**src/rtl/fir_line_sequencer.sv**
```systemverilog
// Line-by-line read/strobe scheduler for the U/V horizontal-upsampling FIR.
// Optional macro FIR_SEQ_HOLD_EN adds hold_next to stall between lines.
module fir_line_sequencer #(
  parameter int          LINE_WIDTH = 320,
  parameter int          NUM_LINES  = 240,
  parameter logic [17:0] U_BASE     = 18'd38400,
  parameter logic [17:0] V_BASE     = 18'd57600,
  parameter int          SRAM_LAT   = 2
) (
  input  logic        CLOCK_50_I,
  input  logic        resetn,
  input  logic        start,
`ifdef FIR_SEQ_HOLD_EN
  input  logic        hold_next,
`endif
  output logic [17:0] sram_address,
  output logic        sram_rd,
  output logic        line_start,
  output logic        line_end,
  output logic        cycle,
  output logic        read_U_0,
  output logic        read_V_0,
  output logic        enable_U,
  output logic        enable_V,
  output logic        load_U_buffer,
  output logic        load_V_buffer,
  output logic        pair_valid,
  output logic [8:0]  line_index,
  output logic        busy,
  output logic        done
);

  localparam logic [15:0] N_C       = 16'(LINE_WIDTH / 2);
  localparam logic [15:0] W_C       = 16'(LINE_WIDTH / 4);
  localparam logic [15:0] LEAD_LAST = 16'(5 + SRAM_LAT);
  localparam logic [8:0]  LAST_LINE = 9'(NUM_LINES - 1);

  typedef enum logic [2:0] {
    S_IDLE, S_LEAD_IN, S_COMMON, S_LINE_END, S_LINE_DONE, S_DONE
  } state_t;

  state_t      state_q, state_d;
  logic [15:0] cnt_q, cnt_d;
  logic [15:0] slot_q, slot_d;
  logic [15:0] word_q, word_d;
  logic [2:0]  phase_q, phase_d;
  logic [8:0]  line_q, line_d;

  // Strobe vector bits: 0 read_U_0, 1 read_V_0, 2 enable_U, 3 enable_V, 4 load_U, 5 load_V
  logic [5:0]  pipe_q [SRAM_LAT];
  logic [5:0]  strobe_q;

  logic        iss_rd, iss_v;
  logic [15:0] iss_word;
  logic [17:0] iss_addr;
  logic [5:0]  iss_tag, slot_tag;
  logic        ls_d, le_d, cyc_d, pv_d, busy_d, done_d;

  assign iss_addr = (iss_v ? V_BASE : U_BASE) + 18'(line_q) * 18'(W_C) + 18'(iss_word);

  // Next-state, read issue and per-cycle control decode
  always_comb begin
    state_d  = state_q;
    cnt_d    = cnt_q;
    slot_d   = slot_q;
    word_d   = word_q;
    phase_d  = phase_q;
    line_d   = line_q;
    iss_rd   = 1'b0;
    iss_v    = 1'b0;
    iss_word = 16'd0;
    iss_tag  = 6'd0;
    slot_tag = 6'd0;
    ls_d     = 1'b0;
    le_d     = 1'b0;
    cyc_d    = 1'b0;
    pv_d     = 1'b0;
    busy_d   = 1'b0;
    done_d   = 1'b0;
    case (state_q)
      S_IDLE: begin
        if (start) begin
          state_d = S_LEAD_IN;
          cnt_d   = 16'd0;
          line_d  = 9'd0;
        end else begin
          state_d = S_IDLE;
        end
      end
      S_LEAD_IN: begin
        ls_d   = 1'b1;
        busy_d = 1'b1;
        // Words 0..2 of each plane, U/V interleaved; tag order matches issue order
        if (cnt_q <= 16'd5) begin
          iss_rd   = 1'b1;
          iss_v    = cnt_q[0];
          iss_word = {1'b0, cnt_q[15:1]};
          iss_tag  = 6'd1 << cnt_q[2:0];
        end else begin
          iss_rd = 1'b0;
        end
        if (cnt_q == LEAD_LAST) begin
          state_d = S_COMMON;
          cnt_d   = 16'd0;
          phase_d = 3'd0;
          slot_d  = 16'd0;
          word_d  = 16'd3;
        end else begin
          cnt_d = cnt_q + 16'd1;
        end
      end
      S_COMMON, S_LINE_END: begin
        busy_d      = 1'b1;
        cyc_d       = slot_q[0];
        le_d        = (state_q == S_LINE_END);
        slot_tag[2] = (phase_q == 3'd0);
        slot_tag[3] = (phase_q == 3'd3);
        pv_d        = (phase_q == 3'd5);
        if ((state_q == S_COMMON) && slot_q[0] && (word_q <= W_C - 16'd1) && (phase_q <= 3'd1)) begin
          iss_rd   = 1'b1;
          iss_v    = phase_q[0];
          iss_word = word_q;
          iss_tag  = phase_q[0] ? 6'b100000 : 6'b010000;
          word_d   = phase_q[0] ? word_q + 16'd1 : word_q;
        end else begin
          iss_rd = 1'b0;
        end
        if (phase_q == 3'd5) begin
          phase_d = 3'd0;
          slot_d  = slot_q + 16'd1;
          if (slot_q == N_C - 16'd1) begin
            state_d = S_LINE_DONE;
          end else if (slot_q == N_C - 16'd5) begin
            state_d = S_LINE_END;
          end else begin
            state_d = state_q;
          end
        end else begin
          phase_d = phase_q + 3'd1;
        end
      end
      S_LINE_DONE: begin
        busy_d = 1'b1;
`ifdef FIR_SEQ_HOLD_EN
        if (hold_next) begin
          state_d = S_LINE_DONE;
        end else
`endif
        if (line_q == LAST_LINE) begin
          state_d = S_DONE;
        end else begin
          line_d  = line_q + 9'd1;
          cnt_d   = 16'd0;
          state_d = S_LEAD_IN;
        end
      end
      S_DONE: begin
        done_d  = 1'b1;
        state_d = S_IDLE;
      end
      default: begin
        state_d = S_IDLE;
      end
    endcase
  end

  // Sequencer state and counters
  always_ff @(posedge CLOCK_50_I or negedge resetn) begin
    if (!resetn) begin
      state_q <= S_IDLE;
      cnt_q   <= 16'd0;
      slot_q  <= 16'd0;
      word_q  <= 16'd0;
      phase_q <= 3'd0;
      line_q  <= 9'd0;
    end else begin
      state_q <= state_d;
      cnt_q   <= cnt_d;
      slot_q  <= slot_d;
      word_q  <= word_d;
      phase_q <= phase_d;
      line_q  <= line_d;
    end
  end

  // Registered outputs; tags ride the latency pipe so strobes meet returning data
  always_ff @(posedge CLOCK_50_I or negedge resetn) begin
    if (!resetn) begin
      for (int i = 0; i < SRAM_LAT; i++) pipe_q[i] <= 6'd0;
      strobe_q     <= 6'd0;
      sram_address <= 18'd0;
      sram_rd      <= 1'b0;
      line_start   <= 1'b0;
      line_end     <= 1'b0;
      cycle        <= 1'b0;
      pair_valid   <= 1'b0;
      line_index   <= 9'd0;
      busy         <= 1'b0;
      done         <= 1'b0;
    end else begin
      pipe_q[0] <= iss_tag;
      for (int i = 1; i < SRAM_LAT; i++) pipe_q[i] <= pipe_q[i-1];
      strobe_q <= pipe_q[SRAM_LAT-1] | slot_tag;
      if (iss_rd) begin
        sram_address <= iss_addr;
      end else begin
        sram_address <= sram_address;
      end
      sram_rd    <= iss_rd;
      line_start <= ls_d;
      line_end   <= le_d;
      cycle      <= cyc_d;
      pair_valid <= pv_d;
      line_index <= line_q;
      busy       <= busy_d;
      done       <= done_d;
    end
  end

  assign read_U_0      = strobe_q[0];
  assign read_V_0      = strobe_q[1];
  assign enable_U      = strobe_q[2];
  assign enable_V      = strobe_q[3];
  assign load_U_buffer = strobe_q[4];
  assign load_V_buffer = strobe_q[5];

endmodule
```
**config.mk**
```make
export PLATFORM = ihp-sg13g2
export DESIGN_NAME = fir_line_sequencer
export DESIGN_NICKNAME = d
export VERILOG_FILES = /design/src/rtl/fir_line_sequencer.sv
export SDC_FILE = /design/constraint.sdc
export NUM_CORES = 1
export LEC_CHECK = 0
export BUFFER_PORTS_ARGS = -buffer_cell sg13g2_buf_1
export CORE_UTILIZATION = 40
export DETAILED_ROUTE_END_ITERATION = 12
export SYNTH_ARGS = -nofsm -noshare
export SYNTH_HDL_FRONTEND = slang
export SYNTH_SLANG_ARGS = --single-unit
```
**constraint.sdc**
```tcl
create_clock -name CLOCK_50_I -period 2.49 [get_ports CLOCK_50_I]
set_input_delay 0.498 -clock CLOCK_50_I [delete_from_list [all_inputs] [get_ports CLOCK_50_I]]
set_output_delay 0.498 -clock CLOCK_50_I [all_outputs]
set_load 0.01 [all_outputs]
```
* Word-level counts from Yosys, hierarchy flattened *
Index checks and enable logic that the tools add are counted.
Widths: inputs -> output; s select.

word-level totals
  register bits = 115
  output and inout bits = 40
  logic and storage cells = 110

cells by class
  $add $sub $neg = 7
  multiply operators = 1
  $lt $le $gt $ge = 3
  eq/ne operators = 18
  shift operators = 1
  multiplexer cells = 45
  bitwise operators = 1
  reductions and logical operators = 16

operator list
  cell                   number
  $mux 16                9
  $pmux 16 s2            3
  $add 16x1->16 const B  3
  $pmux 16 s3            1
  $eq 16x8->1 const B    2
  $mux 15                2
  $mux 3                 7
  $add 17x16->18         1
  $mux 6                 3
  $mux 9                 2
  $pmux 9 s2             1
  $add 16x16->17         1
  $eq 16x3->1 const B    1
  $le 16x3->1 const B    1
  $le 16x7->1 const B    1
  $mul 9x3->12 const B   1
  $ne 2x2->1 const B     6
  $pmux 3 s4             1
  $pmux 6 s2             1
  $reduce_and 3->1       4
  $mux 1                 11
  $add 9x1->9 const B    1
  $eq 3x2->1 const B     3
  $eq 3x3->1 const B     3
  18 further kinds       23

* Longest topological paths before layout *
Gate-level depths: netlist of run 1.

  depth after elaboration = 9
  gate-level depth with buffers = 13
  depth with buffers taken out = 10

* Worst setup path before layout of run 1 *
OpenSTA, ideal clock, no wires.

  kind = register to register
  from = register cnt_q[11]
  to = register slot_q[15]
  setup time = 0.126 ns
  arrival = 1.756 ns
  required time = 2.364 ns
  slack = 0.608 ns
  stages on the path, launching flop included = 13
  period minus slack after synthesis = 1.882 ns
  cells stage by stage = dfrbpq_1 buf_4 nor4_2 nand4_1 o21ai_1 buf_2 nand4_1 nor3_2 and4_1 buf_2 and4_1 nand3_1 a21oi_1

between the ends
  word-level cells in the longest chain between the ends = 3

ends and longest elaborated chain
  element                            RTL line  source
  start: declaration                 43        logic [15:0] cnt_q, cnt_d;
  start signal: assignment           178       cnt_q <= cnt_d;
  $eq 16x3->1                        102       if (cnt_q == LEAD_LAST) begin
  $ne 2x2->1 (no source line)        n/a
  $reduce_and 3->1 (no source line)  n/a
  end signal: assignment             179       slot_q <= slot_d;
  end: declaration                   44        logic [15:0] slot_q, slot_d;

Every way passes these cells.
A chain may end at the register's enable or synchronous reset.

* Worst setup path in the final report of run 1 *
  from = register line_q[2]
  to = register sram_address[15]

between the ends
  word-level cells in the longest chain between the ends = 3

ends and longest elaborated chain
  element                   RTL line  source
  start: declaration        47        logic [8:0] line_q, line_d;
  start signal: assignment  182       line_q <= line_d;
  $mul 9x3->12              59        assign iss_addr = (iss_v ? V_BASE : U_BASE) + 18'(line_q) * 18'(W_C) + 18'(iss_word);
  $add 16x16->17            59
  $add 17x16->18            59
  end signal: assignment    205       sram_address <= iss_addr;
  end signal: assignment    207       sram_address <= sram_address;
  end: declaration          16        output logic [17:0] sram_address,

Every way passes these cells.

==> results.yml, run 1 <==
layout:
  drive_above_1_share: 0.0664
  multi_input_area_um2: 4920
  fin_cells: 828
  final_nets: 819
  antennaDiodeCount: 0
  area.sequential_um2: 5580
  fill_cells: 1586
  synthToLayoutAreaGrowth_pct: 17.7
  final_common_cell: "dfrbpq_1"
  final_cell_mix: "dfrbpq_1 (114), buf_1 (111), nor2_1 (83)"
die:
  nWellTaps: 0
  dieWidth_um: 202
  io_pins: 43
  die_h_um: 202
  start_util: 0.412
  die-area_um2: 40800
  placeableCoreArea_um2: 27100
  rows: 43
worst_setup_path:
  crit_family: "simple AND/OR/NAND/NOR gates"
  r2r-start: "line_q[2]"
  cp_num_buf_inv: 2
  r2r-end: "sram_address[15]"
  reg2regPathDepth: 11
  slowest_stage: "dfrbpq_1"
  cpPeakStageDelay_ns: 0.26
  rrSetupSlack_ns: 0.34
  critPathKind: "flip-flop to flip-flop"
  startpoint_type: "flip-flop"
  crit_chain: "buf_1, buf_1, nor2b_1, a221oi_1, a22oi_1, a22oi_1, xnor2_1, nor4_1, a221oi_1, and4_1, nor4_1"
  endpoint_kind: "flip-flop"
  worstPathRequired_ns: 2.71
  critPathMaxFanout: 8
  critPathArrivalTime_ns: 2.38
clock_tree:
  htree_levels: 5
  cts_setup_buffers: 0
  clock-sinks: 114
  hold_buffers: 0
  root_buffer: "buf_8"
  numCtsBuffers: 49
  clk_path_buf_depth: 3
  cts-resized-gates: 0
  clock_latency_ns: 0.37
  path_clk_slew_ns: 0.02
  cts_tree: "built"
global_route:
  grt_max_degree: 17
  antenna_found_initial: 0
  grt_pass1_wl_mm: 33.6
  grt_overflow: 0
  gr-usage-all-layers: 0.0690
  first_global_vias: 5330
timing:
  final-setup-viol-count: 0
  whs_ns: 0.186
  worst_pin_slew_ns: 0.440
  period_share: 0.865
  slew_viol_final: 0
  max_slew_margin: 0.824
  min_period_ns: 2.15
  skew_ns: 0.0106
  fin_setup_tns_ns: 0
  drv_fanout: 1
  timing.fmax_mhz: 464
  hold_violations: 0
  rsz0062_at_grt: "no"
pwr:
  power.density_nw_per_um2: 390
  p_switching_mw: 0.767
  finalPower_mw: 5.12
  static-leakage-power_nw: 950
  ir_drop_mv: 5.38
  swShare: 0.150
  internal_power_mw: 4.35
  pwr-share-comb: 0.006
  seqPwrFrac: 0.474
  clkPwrFrac: 0.519
run_status:
  violations: "fanout limit"
  status: "complete, but fails checks"
routing:
  drt_iter0_markers: 268
  vias: 5300
  post-route-drc-count: 0
  finalWirelength_mm: 20.6
  postRouteAntennaNets: 0
  dr.pass1.iters: 4
  wire_per_inst_um: 24.9
  routed_via_density: 6.40
min_path:
  hold-path-cell-count: 0
  worstHoldPathType: "flip-flop to flip-flop"
  hp-start: "pipe_q[9]"
  hold_end: "pipe_q[3]"
synth:
  synth_area_um2: 11200
  synth_cells: 710
  synth_nets: 713
  synth.distinct_cells: 31
  ys.flop_type: "dfrbpq_1"
  synth_seq_area_share: 0.501
  synth_seq_cells: 114
  ys_warn_count: 1
  syn_avg_cell_area_um2: 15.7
flow_run:
  maxCapViolations: 0
placement:
  portBuffers: 41
  gp_congestion: 0.484
  placed_cells: 765
  dp_hpwl_mm: 15.3
-- power groups by stage --
stage	combinational (mW)	clock (mW)	sequential, mW
global route	0.0359	2.78	2.43
detailed placement	0.0319	0	2.45
finish	0.0315	2.66	2.43
floorplan	0.000661	0	2.45
global placement	0.0310	0	2.45
CTS	0.0324	2.68	2.43
-- layout make-up --
cell class                 instances  area share
sequential                       114       0.425
multi-input combinational        500       0.374
clock buffer                      49       0.115
timing repair buffer             115      0.0646
inverter                          35      0.0145
clock inverter                    14     0.00581
tie                                1    0.000553
-- per-stage QoR --
step | utilization | setup slack, ns | instance area [µm²]
CTS | 0.485 | 0.358 | 13100
floorplan | - | 0.608 | 11200
global placement | 0.426 | 0.466 | 11500
detailed placement | 0.426 | 0.418 | 11500
finish | 0.485 | 0.337 | 13100
global route | 0.485 | 0.183 | 13100
-- Yosys cell counts, drive strengths merged, types with 13 or more instances --
cell type / count / area share
dfrbpq: 114 / 0.50
nor2: 83 / 0.054
o21ai: 65 / 0.053
buf: 60 / 0.041
a21oi: 48 / 0.039
nand2: 48 / 0.031
inv: 35 / 0.017
nand3: 31 / 0.025
xnor2: 23 / 0.030
nor3: 21 / 0.018
and2: 20 / 0.016
nand4: 20 / 0.020
a22oi: 19 / 0.018
xor2: 19 / 0.025
nor2b: 16 / 0.013
a21o: 13 / 0.015
nand2b: 13 / 0.011
nor4: 13 / 0.014
-- worst reg2reg max path: stages, from the launching register on --
cell and delay (ns):
dfrbpq_1 0.26, buf_1 0.20, buf_1 0.19, nor2b_1 0.14
a221oi_1 0.09, a22oi_1 0.12, a22oi_1 0.09, xnor2_1 0.19
nor4_1 0.25, a221oi_1 0.22, and4_1 0.14, nor4_1 0.13
-- flip-flops by register name (all words and copies together) (netlist names) --
name	count
line_end	1
word_q	16
cycle	1
state_q	3
strobe_q	6
slot_q	16
pipe_q	12
sram_address	17
line_q	9
sram_rd	1
line_start	1
busy	1
phase_q	3
pair_valid	1
done	1
line_index	9
cnt_q	16
-- per-layer routing --
metal,track usage,share of wire,wire (µm)
Metal2,0.171,0.51,10600
Metal3,0.111,0.46,9570
Metal4,0,0.023,476
Metal5,0,0,0
-- worst max-delay path by stage --
stage,startpoint,end,slack [ns],depth (start not counted)
6_report,line_q[2],sram_address[15],0.34,11
5_1_grt,line_q[2],sram_address[15],0.18,11
4_1_cts,line_q[2],sram_address[15],0.36,11
3_5_place_dp,line_q[2],sram_address[15],0.42,11
3_3_place_gp,line_q[2],sram_address[15],0.47,11
2_1_floorplan,cnt_q[11],slot_q[15],0.61,12
-- logic make-up after synthesis --
group | Yosys count | share of synthesized area
flops | 114 | 0.501
simple gates | 298 | 0.239
xor+xnor | 42 | 0.0547
mux | 8 | 0.0130
buf+inv | 95 | 0.0579
compound gates | 152 | 0.134
other cells | 1 | 0.000651
Power figures use the tool's default switching activity.
==> inputs of run 2 (changes only) <==
- CELL_PAD_IN_SITES_DETAIL_PLACEMENT: not set -> 0
- CELL_PAD_IN_SITES_GLOBAL_PLACEMENT: not set -> 2
- PLACE_DENSITY_LB_ADDON: not set -> 0.1
==> run 2 against run 1 <==
Effect of this change: the run still ends with fanout limit unresolved; worst hold slack improved by 0.0034 ns; critical path depth unchanged; cell count fell by 0.12%; power down 0.15%.
==> results.yml, run 2 (synthesis gave the netlist of run 1 again) <==
run_status:
  status: "complete, but fails checks"
  violations: "fanout limit"
routing:
  dr.pass1.iters: 4
  postRouteAntennaNets: 0
  routed_via_density: 6.28
  post-route-drc-count: 0
  wire_per_inst_um: 25.4
  drt_iter0_markers: 247
  vias: 5190
  finalWirelength_mm: 21.0
clock_tree:
  cts-resized-gates: 0
  cts_tree: "built"
  numCtsBuffers: 49
  clock-sinks: 114
  clock_latency_ns: 0.37
  htree_levels: 5
  path_clk_slew_ns: 0.02
  cts_setup_buffers: 0
  clk_path_buf_depth: 3
  hold_buffers: 0
  root_buffer: "buf_8"
worst_setup_path:
  critPathKind: "flip-flop to flip-flop"
  startpoint_type: "flip-flop"
  critPathMaxFanout: 8
  worstPathRequired_ns: 2.72
  critPathArrivalTime_ns: 2.41
  endpoint_kind: "flip-flop"
  rrSetupSlack_ns: 0.31
placement:
  dp_hpwl_mm: 15.9
  portBuffers: 41
  placed_cells: 764
  place_area_um2: 11500
  gp_congestion: 0.487
die:
  die-area_um2: 40800
  start_util: 0.412
  die_h_um: 202
  io_pins: 43
  placeableCoreArea_um2: 27100
  dieWidth_um: 202
  nWellTaps: 0
  rows: 43
timing:
  rsz0062_at_grt: "no"
  period_share: 0.874
  slew_viol_final: 0
  min_period_ns: 2.18
  skew_ns: 0.00433
  fin_setup_tns_ns: 0
  timing.fmax_mhz: 459
  worst_pin_slew_ns: 0.428
  drv_fanout: 1
  max_slew_margin: 0.829
  final-setup-viol-count: 0
  hold_violations: 0
layout:
  antennaDiodeCount: 0
  largest_reg_flops: 17
  final_nets: 818
  synthToLayoutAreaGrowth_pct: 17.6
  largest-register: "sram_address"
  fill_cells: 1628
  fin_cells: 827
  drive_above_1_share: 0.0629
  final_cell_mix: "dfrbpq_1 (114), buf_1 (113), nor2_1 (83)"
  final_common_cell: "dfrbpq_1"
  final_cell_area_um2: 13100
min_path:
  worstHoldPathType: "flip-flop to flip-flop"
global_route:
  antenna_found_initial: 0
  grt_overflow: 0
  grt_pass1_wl_mm: 33.9
  gr-usage-all-layers: 0.0701
  first_global_vias: 5309
  grt_max_degree: 17
pwr:
  swShare: 0.149
  pwr-share-comb: 0.006
  static-leakage-power_nw: 938
  power.density_nw_per_um2: 390
  seqPwrFrac: 0.475
  internal_power_mw: 4.35
  p_switching_mw: 0.759
  clkPwrFrac: 0.519
  ir_drop_mv: 6.37
flow_run:
  maxCapViolations: 0
-- run 2: changes by cell type in the layout (fill, tap and decap cells not counted) --
cell / change
buf_1: +2
buf_2: -3
-- run 2: final timing paths --
check                      startpoint          endpoint  depth (start not counted)
min reg2reg                 pipe_q[5]       strobe_q[5]                          0
min                         pipe_q[5]       strobe_q[5]                          0
max reg2reg                 line_q[2]  sram_address[14]                         11
min in group asynchronous      resetn          cnt_q[4]                          1
max in group asynchronous      resetn        slot_q[14]                          4
max                         line_q[2]  sram_address[14]                         11
-- run 2: area by class of cell --
cell class                 count  area, µm²  share of cell area
sequential                   114       5580               0.426
multi-input combinational    500       4920               0.375
clock buffer                  49       1500               0.115
timing repair buffer         114        835              0.0637
inverter                      35        191              0.0145
clock inverter                14       76.2             0.00581
tie                            1       7.26            0.000553
-- run 2: worst max-delay path, stage by stage, from the launching register on --
cell and delay [ns]:
dfrbpq_1 0.25, buf_1 0.19, buf_1 0.18, nand4_1 0.18
a21o_1 0.16, a22oi_1 0.07, a22oi_1 0.09, xnor2_1 0.19
nor4_1 0.25, a221oi_1 0.21, xnor2_1 0.17, o21ai_1 0.11
-- run 2: per-layer routing --
| layer | global-route usage | up-vias | part of all wire | wire length, µm |
|---|---|---|---|---|
| Metal3 | 0.102 | 52 | 0.40 | 8490 |
| Metal5 | 0 | - | 0 | 0 |
| Metal4 | 0.000325 | 0 | 0.011 | 225 |
| Metal2 | 0.189 | 2381 | 0.59 | 12300 |
| Metal1 | - | 2757 | - | - |
-- run 2: power groups by stage --
| stage | Clock (mW) | Sequential (mW) | Combinational (mW) |
|---|---|---|---|
| floorplan | 0 | 2.45 | 0.000661 |
| CTS | 2.69 | 2.43 | 0.0329 |
| finish | 2.65 | 2.43 | 0.0311 |
| global route | 2.78 | 2.43 | 0.0353 |
| detailed placement | 0 | 2.45 | 0.0327 |
| global placement | 0 | 2.45 | 0.0317 |
-- run 2: per-stage QoR --
stage	power, mW	utilization	hold slack [ns]	setup WS (ns)
2_1_floorplan	2.45	-	0.184	0.608
4_1_cts	5.15	0.484	0.184	0.368
3_3_place_gp	2.48	0.426	0.184	0.399
3_5_place_dp	2.48	0.426	0.184	0.347
6_report	5.11	0.484	0.189	0.313
5_1_grt	5.24	0.484	0.189	0.130
